===== config.mk =====
export PLATFORM = asap7
export DESIGN_NAME = uart_rx_flat
export DESIGN_NICKNAME = d
export VERILOG_FILES = /design/src/rtl/uart_pkg.sv /design/src/rtl/uart_rx_if.sv /design/src/rtl/uart_sync2.sv /design/src/rtl/uart_rx.sv /design/src/flat_wrapper.sv
export SDC_FILE = /design/constraint.sdc
export NUM_CORES = 1
export LEC_CHECK = 0
export ABC_AREA = 1
export BUFFER_PORTS_ARGS = -buffer_cell BUFx4_ASAP7_75t_R
export CORE_MARGIN = 2
export CORE_UTILIZATION = 50
export CORNER = WC
export DETAILED_ROUTE_END_ITERATION = 6
export HOLD_SLACK_MARGIN = 8.0
export PLACE_DENSITY = 0.73
export SYNTH_ARGS = -nofsm -noshare
export SYNTH_HDL_FRONTEND = slang
export SYNTH_SLANG_ARGS = --single-unit

===== constraint.sdc =====
# times in ps, capacitances in fF
create_clock -name clk -period 400 [get_ports clk]
set_input_delay 20 -clock clk [delete_from_list [all_inputs] [get_ports clk]]
set_output_delay 20 -clock clk [all_outputs]
set_load 2 [all_outputs]

===== src/rtl/uart_pkg.sv =====
// Shared types and constants for the UART receive path.
package uart_pkg;

    // Receiver frame-walk states
    typedef enum logic [2:0] {
        IDLE,
        START,
        DATA,
        PARITY,
        STOP
    } rx_state_t;

    // 9600 baud from a 50 MHz system clock
    localparam logic [15:0] DEFAULT_DIVISOR = 16'd5208;

    // Smallest divisor that still leaves a non-zero full-bit reload
    localparam logic [15:0] MIN_DIVISOR = 16'd2;

    // Clamp a requested divisor into the range the bit counter can handle
    function automatic logic [15:0] clamp_divisor(input logic [15:0] div);
        return (div < MIN_DIVISOR) ? MIN_DIVISOR : div;
    endfunction

endpackage


===== src/rtl/uart_rx_if.sv =====
// Holding-register handshake and error pulses from the UART receiver.
interface uart_rx_if #(
    parameter int unsigned DATA_BITS = 8
);

    logic [DATA_BITS-1:0] rx_data;
    logic                 rx_valid;
    logic                 rx_ready;
    logic                 frame_err;
    logic                 parity_err;
    logic                 overrun;

    // Receiver side: owns the word and the status pulses
    modport master (
        output rx_data,
        output rx_valid,
        output frame_err,
        output parity_err,
        output overrun,
        input  rx_ready
    );

    // Consumer side: reads the word and accepts it
    modport slave (
        input  rx_data,
        input  rx_valid,
        input  frame_err,
        input  parity_err,
        input  overrun,
        output rx_ready
    );

endinterface


===== src/rtl/uart_sync2.sv =====
// Two-flop synchronizer for a single asynchronous level input.
module uart_sync2 #(
    parameter bit RESET_VAL = 1'b1
) (
    input  logic clk,
    input  logic rst,
    input  logic d,
    output logic q
);

    logic meta_q;

    // Two back-to-back flops; reset forces both to the idle level
    always_ff @(posedge clk) begin
        if (rst) begin
            meta_q <= RESET_VAL;
            q      <= RESET_VAL;
        end else begin
            meta_q <= d;
            q      <= meta_q;
        end
    end

endmodule


===== src/rtl/uart_rx.sv =====
// UART receiver: mid-bit sampling of 8N1/8E1/8O1 frames into a
// one-entry holding register with a valid/ready handshake.
module uart_rx
    import uart_pkg::*;
#(
    parameter int unsigned DATA_BITS  = 8,
    parameter bit          PARITY_EN  = 1'b0,
    parameter bit          PARITY_ODD = 1'b0
) (
    input  logic        clk,
    input  logic        rst,
    input  logic        rxd,
    input  logic [15:0] baud_divisor,
    output logic        rx_idle,
    uart_rx_if.master   bus
);

    localparam logic [2:0] LastBit = 3'(DATA_BITS - 1);

    logic                 rxd_s;
    logic                 rxd_prev_q;
    logic                 start_det;
    logic                 bit_tick;
    logic                 stop_sample;
    logic                 par_exp;
    logic                 accept;
    logic [15:0]          div_in;

    rx_state_t            state_q, state_d;
    logic [15:0]          cnt_q, cnt_d;
    logic [15:0]          div_q, div_d;
    logic [2:0]           bit_cnt_q, bit_cnt_d;
    logic [DATA_BITS-1:0] shift_q, shift_d;
    logic                 par_err_q, par_err_d;
    logic                 armed_q, armed_d;

    logic [DATA_BITS-1:0] data_q, data_d;
    logic                 valid_q, valid_d;
    logic                 ferr_q, ferr_d;
    logic                 perr_q, perr_d;
    logic                 ovr_q, ovr_d;

    uart_sync2 #(
        .RESET_VAL (1'b1)
    ) u_sync (
        .clk (clk),
        .rst (rst),
        .d   (rxd),
        .q   (rxd_s)
    );

    assign start_det = rxd_prev_q & ~rxd_s;
    assign bit_tick  = (cnt_q == 16'd0);
    assign div_in    = clamp_divisor(baud_divisor);
    // Expected line value of the parity bit for the shifted word
    assign par_exp   = (^shift_q) ^ PARITY_ODD;
    assign accept    = valid_q & bus.rx_ready;

    // Frame walker: divisor latch, bit timing, data shift and parity check
    always_comb begin
        state_d     = state_q;
        cnt_d       = cnt_q;
        div_d       = div_q;
        bit_cnt_d   = bit_cnt_q;
        shift_d     = shift_q;
        par_err_d   = par_err_q;
        stop_sample = 1'b0;

        if (state_q != IDLE) begin
            cnt_d = cnt_q - 16'd1;
        end

        case (state_q)
            IDLE: begin
                if (start_det && armed_q) begin
                    state_d   = START;
                    div_d     = div_in;
                    // First sample lands half a bit in, at the centre of the start bit
                    cnt_d     = (div_in >> 1) - 16'd1;
                    bit_cnt_d = '0;
                    par_err_d = 1'b0;
                end
            end
            START: begin
                if (bit_tick) begin
                    cnt_d   = div_q - 16'd1;
                    // Line back high at mid-start means a glitch, not a frame
                    state_d = rxd_s ? IDLE : DATA;
                end
            end
            DATA: begin
                if (bit_tick) begin
                    cnt_d   = div_q - 16'd1;
                    shift_d = {rxd_s, shift_q[DATA_BITS-1:1]};
                    if (bit_cnt_q == LastBit) begin
                        state_d = PARITY_EN ? PARITY : STOP;
                    end else begin
                        bit_cnt_d = bit_cnt_q + 3'd1;
                    end
                end
            end
            PARITY: begin
                if (bit_tick) begin
                    cnt_d   = div_q - 16'd1;
                    state_d = STOP;
                    if (rxd_s != par_exp) begin
                        par_err_d = 1'b1;
                    end
                end
            end
            STOP: begin
                if (bit_tick) begin
                    // Straight back to IDLE so a following start edge is caught
                    stop_sample = 1'b1;
                    state_d     = IDLE;
                end
            end
            default: begin
                state_d = IDLE;
            end
        endcase
    end

    // Break guard: a low stop bit disarms until the line is seen high again
    always_comb begin
        armed_d = armed_q;
        if (stop_sample && !rxd_s) begin
            armed_d = 1'b0;
        end else if (rxd_s) begin
            armed_d = 1'b1;
        end
    end

    // Holding register, accept handling and one-cycle status pulses
    always_comb begin
        data_d  = data_q;
        valid_d = valid_q & ~accept;
        ferr_d  = 1'b0;
        perr_d  = 1'b0;
        ovr_d   = 1'b0;
        if (stop_sample) begin
            ferr_d = ~rxd_s;
            perr_d = par_err_q;
            // Word is delivered even with a framing or parity error
            if (!valid_d) begin
                data_d  = shift_q;
                valid_d = 1'b1;
            end else begin
                ovr_d = 1'b1;
            end
        end
    end

    // Frame-walker state registers
    always_ff @(posedge clk) begin
        if (rst) begin
            state_q    <= IDLE;
            cnt_q      <= '0;
            div_q      <= DEFAULT_DIVISOR;
            bit_cnt_q  <= '0;
            shift_q    <= '0;
            par_err_q  <= 1'b0;
            armed_q    <= 1'b1;
            rxd_prev_q <= 1'b1;
        end else begin
            state_q    <= state_d;
            cnt_q      <= cnt_d;
            div_q      <= div_d;
            bit_cnt_q  <= bit_cnt_d;
            shift_q    <= shift_d;
            par_err_q  <= par_err_d;
            armed_q    <= armed_d;
            rxd_prev_q <= rxd_s;
        end
    end

    // Output-side registers
    always_ff @(posedge clk) begin
        if (rst) begin
            data_q  <= '0;
            valid_q <= 1'b0;
            ferr_q  <= 1'b0;
            perr_q  <= 1'b0;
            ovr_q   <= 1'b0;
        end else begin
            data_q  <= data_d;
            valid_q <= valid_d;
            ferr_q  <= ferr_d;
            perr_q  <= perr_d;
            ovr_q   <= ovr_d;
        end
    end

    assign rx_idle        = (state_q == IDLE);
    assign bus.rx_data    = data_q;
    assign bus.rx_valid   = valid_q;
    assign bus.frame_err  = ferr_q;
    assign bus.parity_err = perr_q;
    assign bus.overrun    = ovr_q;

endmodule


===== src/flat_wrapper.sv =====
// flat-port wrapper written by rule: the top's interface ports become plain ports
module uart_rx_flat import uart_pkg::*;
#(
    parameter int unsigned DATA_BITS  = 8,
    parameter bit          PARITY_EN  = 1'b0,
    parameter bit          PARITY_ODD = 1'b0
)
  (clk, rst, rxd, baud_divisor, rx_idle, bus_rx_data, bus_rx_valid, bus_frame_err, bus_parity_err, bus_overrun, bus_rx_ready);
  uart_rx_if #(.DATA_BITS(DATA_BITS)) bus_i ();
  input  logic clk;
  input  logic rst;
  input  logic rxd;
  input  logic [15:0] baud_divisor;
  output logic rx_idle;
  output wire logic [$bits(bus_i.rx_data)-1:0] bus_rx_data;
  output wire logic [$bits(bus_i.rx_valid)-1:0] bus_rx_valid;
  output wire logic [$bits(bus_i.frame_err)-1:0] bus_frame_err;
  output wire logic [$bits(bus_i.parity_err)-1:0] bus_parity_err;
  output wire logic [$bits(bus_i.overrun)-1:0] bus_overrun;
  input wire logic [$bits(bus_i.rx_ready)-1:0] bus_rx_ready;
  assign bus_rx_data = bus_i.rx_data;
  assign bus_rx_valid = bus_i.rx_valid;
  assign bus_frame_err = bus_i.frame_err;
  assign bus_parity_err = bus_i.parity_err;
  assign bus_overrun = bus_i.overrun;
  assign bus_i.rx_ready = bus_rx_ready;
  uart_rx #(.DATA_BITS(DATA_BITS), .PARITY_EN(PARITY_EN), .PARITY_ODD(PARITY_ODD)) u_core (.clk(clk), .rst(rst), .rxd(rxd), .baud_divisor(baud_divisor), .rx_idle(rx_idle), .bus(bus_i));
endmodule

==> results.yml, run 1 <==
floorplanning:
  ios: 33
  die_area_sq_um: 221
  die_w_um: 14.9
  start_util: 0.519
  die_h_um: 14.9
  core_area_sq_um: 114
  num_rows: 39
synth:
  synth_top_flop_cell: "DFFHQNx1"
  netlist_instances: 484
  synth_comb_area_leader: "compound AO/OA/AOI/OAI gates"
  async_reset_ff_frac: 0
  synth_compound_area_frac: 0.269
  synth-adder-area-share: 0
  synthSimpleGateAreaFrac: 0.255
  synthXorXnorAreaFrac: 0.0625
  ys_seq_elements: 63
  netlist_area_sq_um: 59.0
  ys_seq_area_frac: 0.311
  synth_warnings: 1
  synth.distinct_cells: 39
  syn_avg_cell_area_sq_um: 0.122
  syn_nets: 504
global_route:
  grt_pass1_wl_um: 1960
  grtUsageTotal: 0.0672
  grt_start_max_net_pins: 18
  grt_pass1_vias: 4094
  grt_overflow: 0
drt:
  wl_m4_um: 112
  wl_m2_um: 496
  wire_per_inst_um: 1.78
  drc_errors: 0
  num_vias: 4465
  drt-total-wl_um: 1230
  dr.pass1.iters: 3
  viasPerCell: 6.49
  m3_length_um: 582
  dr.first_iter.drc_count: 67
  ant_nets: 0
setup_path:
  crit_slowest_cell: "DFFHQNx1"
  crit_fanout: 5
  cp.arrival_ps: 494
  critical_path.cell_chain: "NAND3x2 -> NOR2x2 -> NAND3x2 -> INVx3 -> NAND2x2 -> AOI21x1 -> BUFx6f -> AOI21x1 -> OAI21x1 -> NAND2x1"
  cpPeakStageDelay_ps: 100
  worstSetupPathType: "flip-flop to flip-flop"
  endpoint_kind: "flip-flop"
  cp-start-kind: "flip-flop"
  worstPathRequired_ps: 473
placed_design:
  placed_cells: 634
  portBuffers: 32
  placed_area_sq_um: 67.9
  post-place-ws_ps: -5.74
  dp_hpwl_um: 938
  gp_congestion: 0.559
timing:
  report.final.slew_viol_count: 0
  maxSlewHeadroom: 0.450
  skew_ps: 7.28
  finalHoldViolCount: 0
  fin_crit_ps: 421
  holdWs_ps: 14.4
  setup_violations: 23
  fmax_mhz: 2380
  setup_ws_ps: -20.6
  fin_crit_sh: 1.05
  finalSetupTns_ps: -207
  max_slew.worst_pin.slew_ps: 176
  rsz0062_at_grt: "yes"
cts:
  clkTransAtPathRegs_ps: 37
  cts.sinks: 63
  clock_latency_ps: 93
  numCtsBuffers: 9
  cts_tree: "built"
  cts_max_path_buffers: 2
  ctsRootBufferMaster: "BUFx4"
  h-tree-depth: 3
layout:
  layout-drive-gt1-share: 0.451
  area_growth_pct: 24.2
  fin_area_sq_um: 73.4
  layout.cells.non_filler: 688
  final_util: 0.645
  nNetsFinal: 625
  antennaDiodeCount: 0
power_and_ir_drop:
  p_leak_nw: 1020
  power_uw: 420
  p_per_area_nw_per_um2: 5730
  ir_drop_uv: 3020
worst_hold_path:
  min_path_type: "input pin to flip-flop"
outcome:
  violations: "setup timing"
  status: "finished, violations left"
job:
  maxCapViolCount: 0
## worst max-delay path, delay by kind of cell, from the launching register on
family / cells / cell delay, ps
AO/OA/AOI/OAI: 3 / 80
buffers and inverters: 2 / 66
flip-flops: 1 / 100
AND/OR/NAND/NOR: 5 / 152
## kinds of logic after synthesis
family / Yosys count
flip-flops: 63
AND/OR/NAND/NOR: 146
buffers and inverters: 107
XOR/XNOR: 23
AO/OA/AOI/OAI: 145
## cells in the final DEF (no fill, tap or decap), types with 3 or more instances in the layout
cell type,instances
NAND3x2,3
AND3x1,12
BUFx3,6
OA211x2,12
AO21x1,26
AOI21x1,34
BUFx4,41
DFFHQNx1,63
OR2x2,3
NOR3x1,3
NOR2x1,31
NAND2x2,8
BUFx6f,9
NOR2x2,6
OAI21x1,21
INVx3,3
XOR2x2,21
INVx1,75
INVx5,3
AOI22x1,6
AND2x2,15
NAND3x1,9
NAND2x1,44
INVx2,5
BUFx2,86
OA21x2,40
## routing by layer
layer  part of all wire  GRT usage  vias to the layer above
M3                 0.47      0.127                      230
M1                    -          -                     1799
M7                    0          0                        -
M6                    0          0                        0
M4                0.091     0.0239                       35
M5                0.029     0.0198                        0
M2                 0.40      0.157                     2401
## final timing paths
path | from | endpoint | slack [ps] | cells past startpoint
worst min-delay path | baud_divisor[10] | u_core.cnt_q[9] | 14 | 5
worst max-delay path | u_core.cnt_q[0] | u_core.cnt_q[8] | -21 | 10
worst min register to register | u_core.u_sync.meta_q | u_core.u_sync.q | 68 | 1
worst max register to register | u_core.cnt_q[0] | u_core.cnt_q[8] | -21 | 10
## Yosys cell counts, types with 3 or more instances
cell type	number	area, sq um
AND2x2	15	1.31
AND3x1	12	1.05
AO21x1	27	2.36
AOI21x1	34	3.97
AOI22x1	6	0.875
BUFx2	21	1.53
BUFx6f	3	0.437
DFFHQNx1	63	18.4
INVx1	77	3.37
NAND2x1	49	4.29
NAND2x2	3	0.437
NAND3x1	10	1.60
NOR2x1	34	2.97
NOR2x2	3	0.437
NOR3x1	3	0.481
OA211x2	12	1.40
OA21x2	40	4.08
OAI21x1	21	2.45
OR2x2	3	0.262
XOR2x2	21	3.37
## power breakdown
part	switching (mW)	total, mW	internal (mW)
logic	0.0647	0.127	0.0618
registers	0.00423	0.160	0.156
clock network	0.0603	0.133	0.0722
## state kept, by name, indices dropped and copies added (netlist names)
register and cells:
u_core.armed_q 1, u_core.bit_cnt_q 3, u_core.bus.frame_err 1, u_core.bus.overrun 1, u_core.bus.parity_err 1, u_core.bus.rx_data 8, u_core.bus.rx_valid 1, u_core.cnt_q 16
u_core.div_q 16, u_core.par_err_q 1, u_core.rxd_prev_q 1, u_core.shift_q 8, u_core.state_q 3, u_core.u_sync.meta_q 1, u_core.u_sync.q 1
## final cells by class
type                            count  area, sq um
Tap cell                           78         2.27
Fill cell                         600         40.4
Multi-Input combinational cell    314         35.3
Clock buffer                       12         1.76
Timing Repair Buffer              133         11.4
Sequential cell                    63         18.4
Timing Repair inverter              2        0.117
Clock inverter                      4        0.379
Inverter                           82         3.83
## timing repair
| item | CTS | global route |
|---|---|---|
| cloned | 1 | 1 |
| pin swaps | 5 | 8 |
| hold endpoints to repair | 25 | 0 |
| gates resized for setup | 4 | 12 |
| setup endpoints to repair | 19 | 36 |
| hold buffers | 28 | 0 |
| setup buffers | 3 | 5 |
Note: power is estimated with default switching activity, not from simulation.
==> inputs of run 2 (changes only) <==
RECOVER_POWER = 100   (was not set)
==> run 2 against run 1 <==
The flow still finishes with violations (setup timing). Flip-flop and latch count unchanged. Clock power about the same. Critical endpoint unchanged. Critical path depth unchanged. Core utilization decreased by 0.064 points. Die area unchanged. Clock skew decreased by 0.24 ps. Final area about the same. Worst hold slack improved by 0.052 ps.
==> results.yml, run 2 (same netlist as run 1, synthesis figures left out) <==
cts:
  clkTransAtPathRegs_ps: 37
  cts.sinks: 63
  cts_tree: "built"
  cts_max_path_buffers: 2
  numCtsBuffers: 9
  clock_latency_ps: 93
  ctsRootBufferMaster: "BUFx4"
  h-tree-depth: 3
floorplanning:
  num_rows: 39
  die_h_um: 14.9
  die_area_sq_um: 221
  die_w_um: 14.9
  start_util: 0.519
  ios: 33
  core_area_sq_um: 114
worst_hold_path:
  min_path_type: "input pin to flip-flop"
drt:
  viasPerCell: 6.49
  dr.first_iter.drc_count: 69
  drt-total-wl_um: 1230
  drc_errors: 0
  dr.pass1.iters: 3
  num_vias: 4467
  ant_nets: 0
  wire_per_inst_um: 1.78
placed_design:
  dp_hpwl_um: 938
  gp_congestion: 0.559
  portBuffers: 32
  placed_area_sq_um: 67.9
  placed_cells: 634
  post-place-ws_ps: -5.74
setup_path:
  crit_fanout: 5
  path_buf_inv: 2
  worstPathRequired_ps: 473
  worstSetupPathType: "flip-flop to flip-flop"
  critPathTopFamily: "simple AND/OR/NAND/NOR gates"
  critical_path.cell_chain: "NAND3x2 -> NOR2x2 -> NAND3x2 -> INVx3 -> NAND2x2 -> AOI21x1 -> BUFx6f -> AOI21x1 -> OAI21x1 -> NAND2x1"
  cpPeakStageDelay_ps: 100
  crit_slowest_cell: "DFFHQNx1"
  cp-start-kind: "flip-flop"
  cp.arrival_ps: 494
  endpoint_kind: "flip-flop"
layout:
  reg.largest.list: "u_core.cnt_q x16, u_core.div_q x16"
  register_area_sq_um: 18.4
  layout.cells.non_filler: 688
  nNetsFinal: 625
  area_growth_pct: 24.1
  layout-drive-gt1-share: 0.451
  mostFrequentLayoutCells: "BUFx2 (87), INVx1 (75), DFFHQNx1 (63)"
  multi_input_area_sq_um: 35.3
  nFillCells: 600
  final_common_cell: "BUFx2"
  antennaDiodeCount: 0
  fin_area_sq_um: 73.3
timing:
  report.final.slew_viol_count: 0
  skew_ps: 7.04
  max_slew.worst_pin.slew_ps: 176
  holdWs_ps: 14.4
  setup_ws_ps: -20.9
  setup_violations: 25
  rsz0062_at_grt: "yes"
  finalHoldViolCount: 0
  fin_crit_ps: 421
  maxSlewHeadroom: 0.451
  fin_crit_sh: 1.05
  fmax_mhz: 2380
global_route:
  grtUsageTotal: 0.0672
  grt_start_max_net_pins: 18
  grt_pass1_vias: 4094
  grt_pass1_wl_um: 1960
  grt_overflow: 0
power_and_ir_drop:
  ir_drop_uv: 3030
  p_per_area_nw_per_um2: 5730
  power_uw: 420
  p_leak_nw: 1020
outcome:
  status: "finished, violations left"
  violations: "setup timing"
job:
  maxCapViolCount: 0
[run 2: what timing repair did]
item	in CTS	in global routing
hold buffers	28	0
gates cloned	1	1
endpoints found under the hold margin	25	0
pin swaps	5	8
setup endpoints to repair	19	36
gates resized for setup	4	12
setup buffers	3	5
[run 2: worst paths after layout]
kind	startpoint	end	slack (ps)	cells past startpoint
max	u_core.cnt_q[0]	u_core.cnt_q[8]	-21	10
min	baud_divisor[10]	u_core.cnt_q[9]	14	5
max reg2reg	u_core.cnt_q[0]	u_core.cnt_q[8]	-21	10
min reg2reg	u_core.u_sync.meta_q	u_core.u_sync.q	68	1
[run 2: where the power goes]
part / total, mW / leakage (nW) / switching (mW) / internal [mW]
clock: 0.132 / 39.6 / 0.0602 / 0.0722
combinational: 0.127 / 810 / 0.0647 / 0.0617
sequential: 0.160 / 169 / 0.00423 / 0.156
[run 2: cell type report]
class	count	area share
repair inverters	2	0.00159
inverters	82	0.0523
repair buffers	133	0.154
multi-input cells	314	0.481
clock buffers	12	0.0241
clock inverters	4	0.00517
well taps	78	0.0310
flip-flops and latches	63	0.251
[run 2: metrics by stage]
stage               utilization  TNS [ps]
finish                    0.644      -227
detailed placement        0.597     -36.4
global placement          0.597         0
CTS                       0.637     -59.1
floorplan                     -      -362
global route              0.644      -664
[run 2: worst reg2reg max path, stage delays in order (launching register included)]
cell and delay (ps):
DFFHQNx1 100, NAND3x2 42, NOR2x2 32, NAND3x2 38
INVx3 25, NAND2x2 21, AOI21x1 40, BUFx6f 43
AOI21x1 22, OAI21x1 19, NAND2x1 20
[run 2: layer usage]
| metal | part of all wire | global-route usage | up-vias | routed length (um) |
|---|---|---|---|---|
| M1 | - | - | 1799 | - |
| M2 | 0.41 | 0.157 | 2410 | 497 |
| M4 | 0.093 | 0.0239 | 31 | 114 |
| M5 | 0.029 | 0.0198 | 0 | 35 |
| M6 | 0 | 0 | 0 | 0 |
| M7 | 0 | 0 | - | 0 |
| M3 | 0.47 | 0.127 | 227 | 580 |
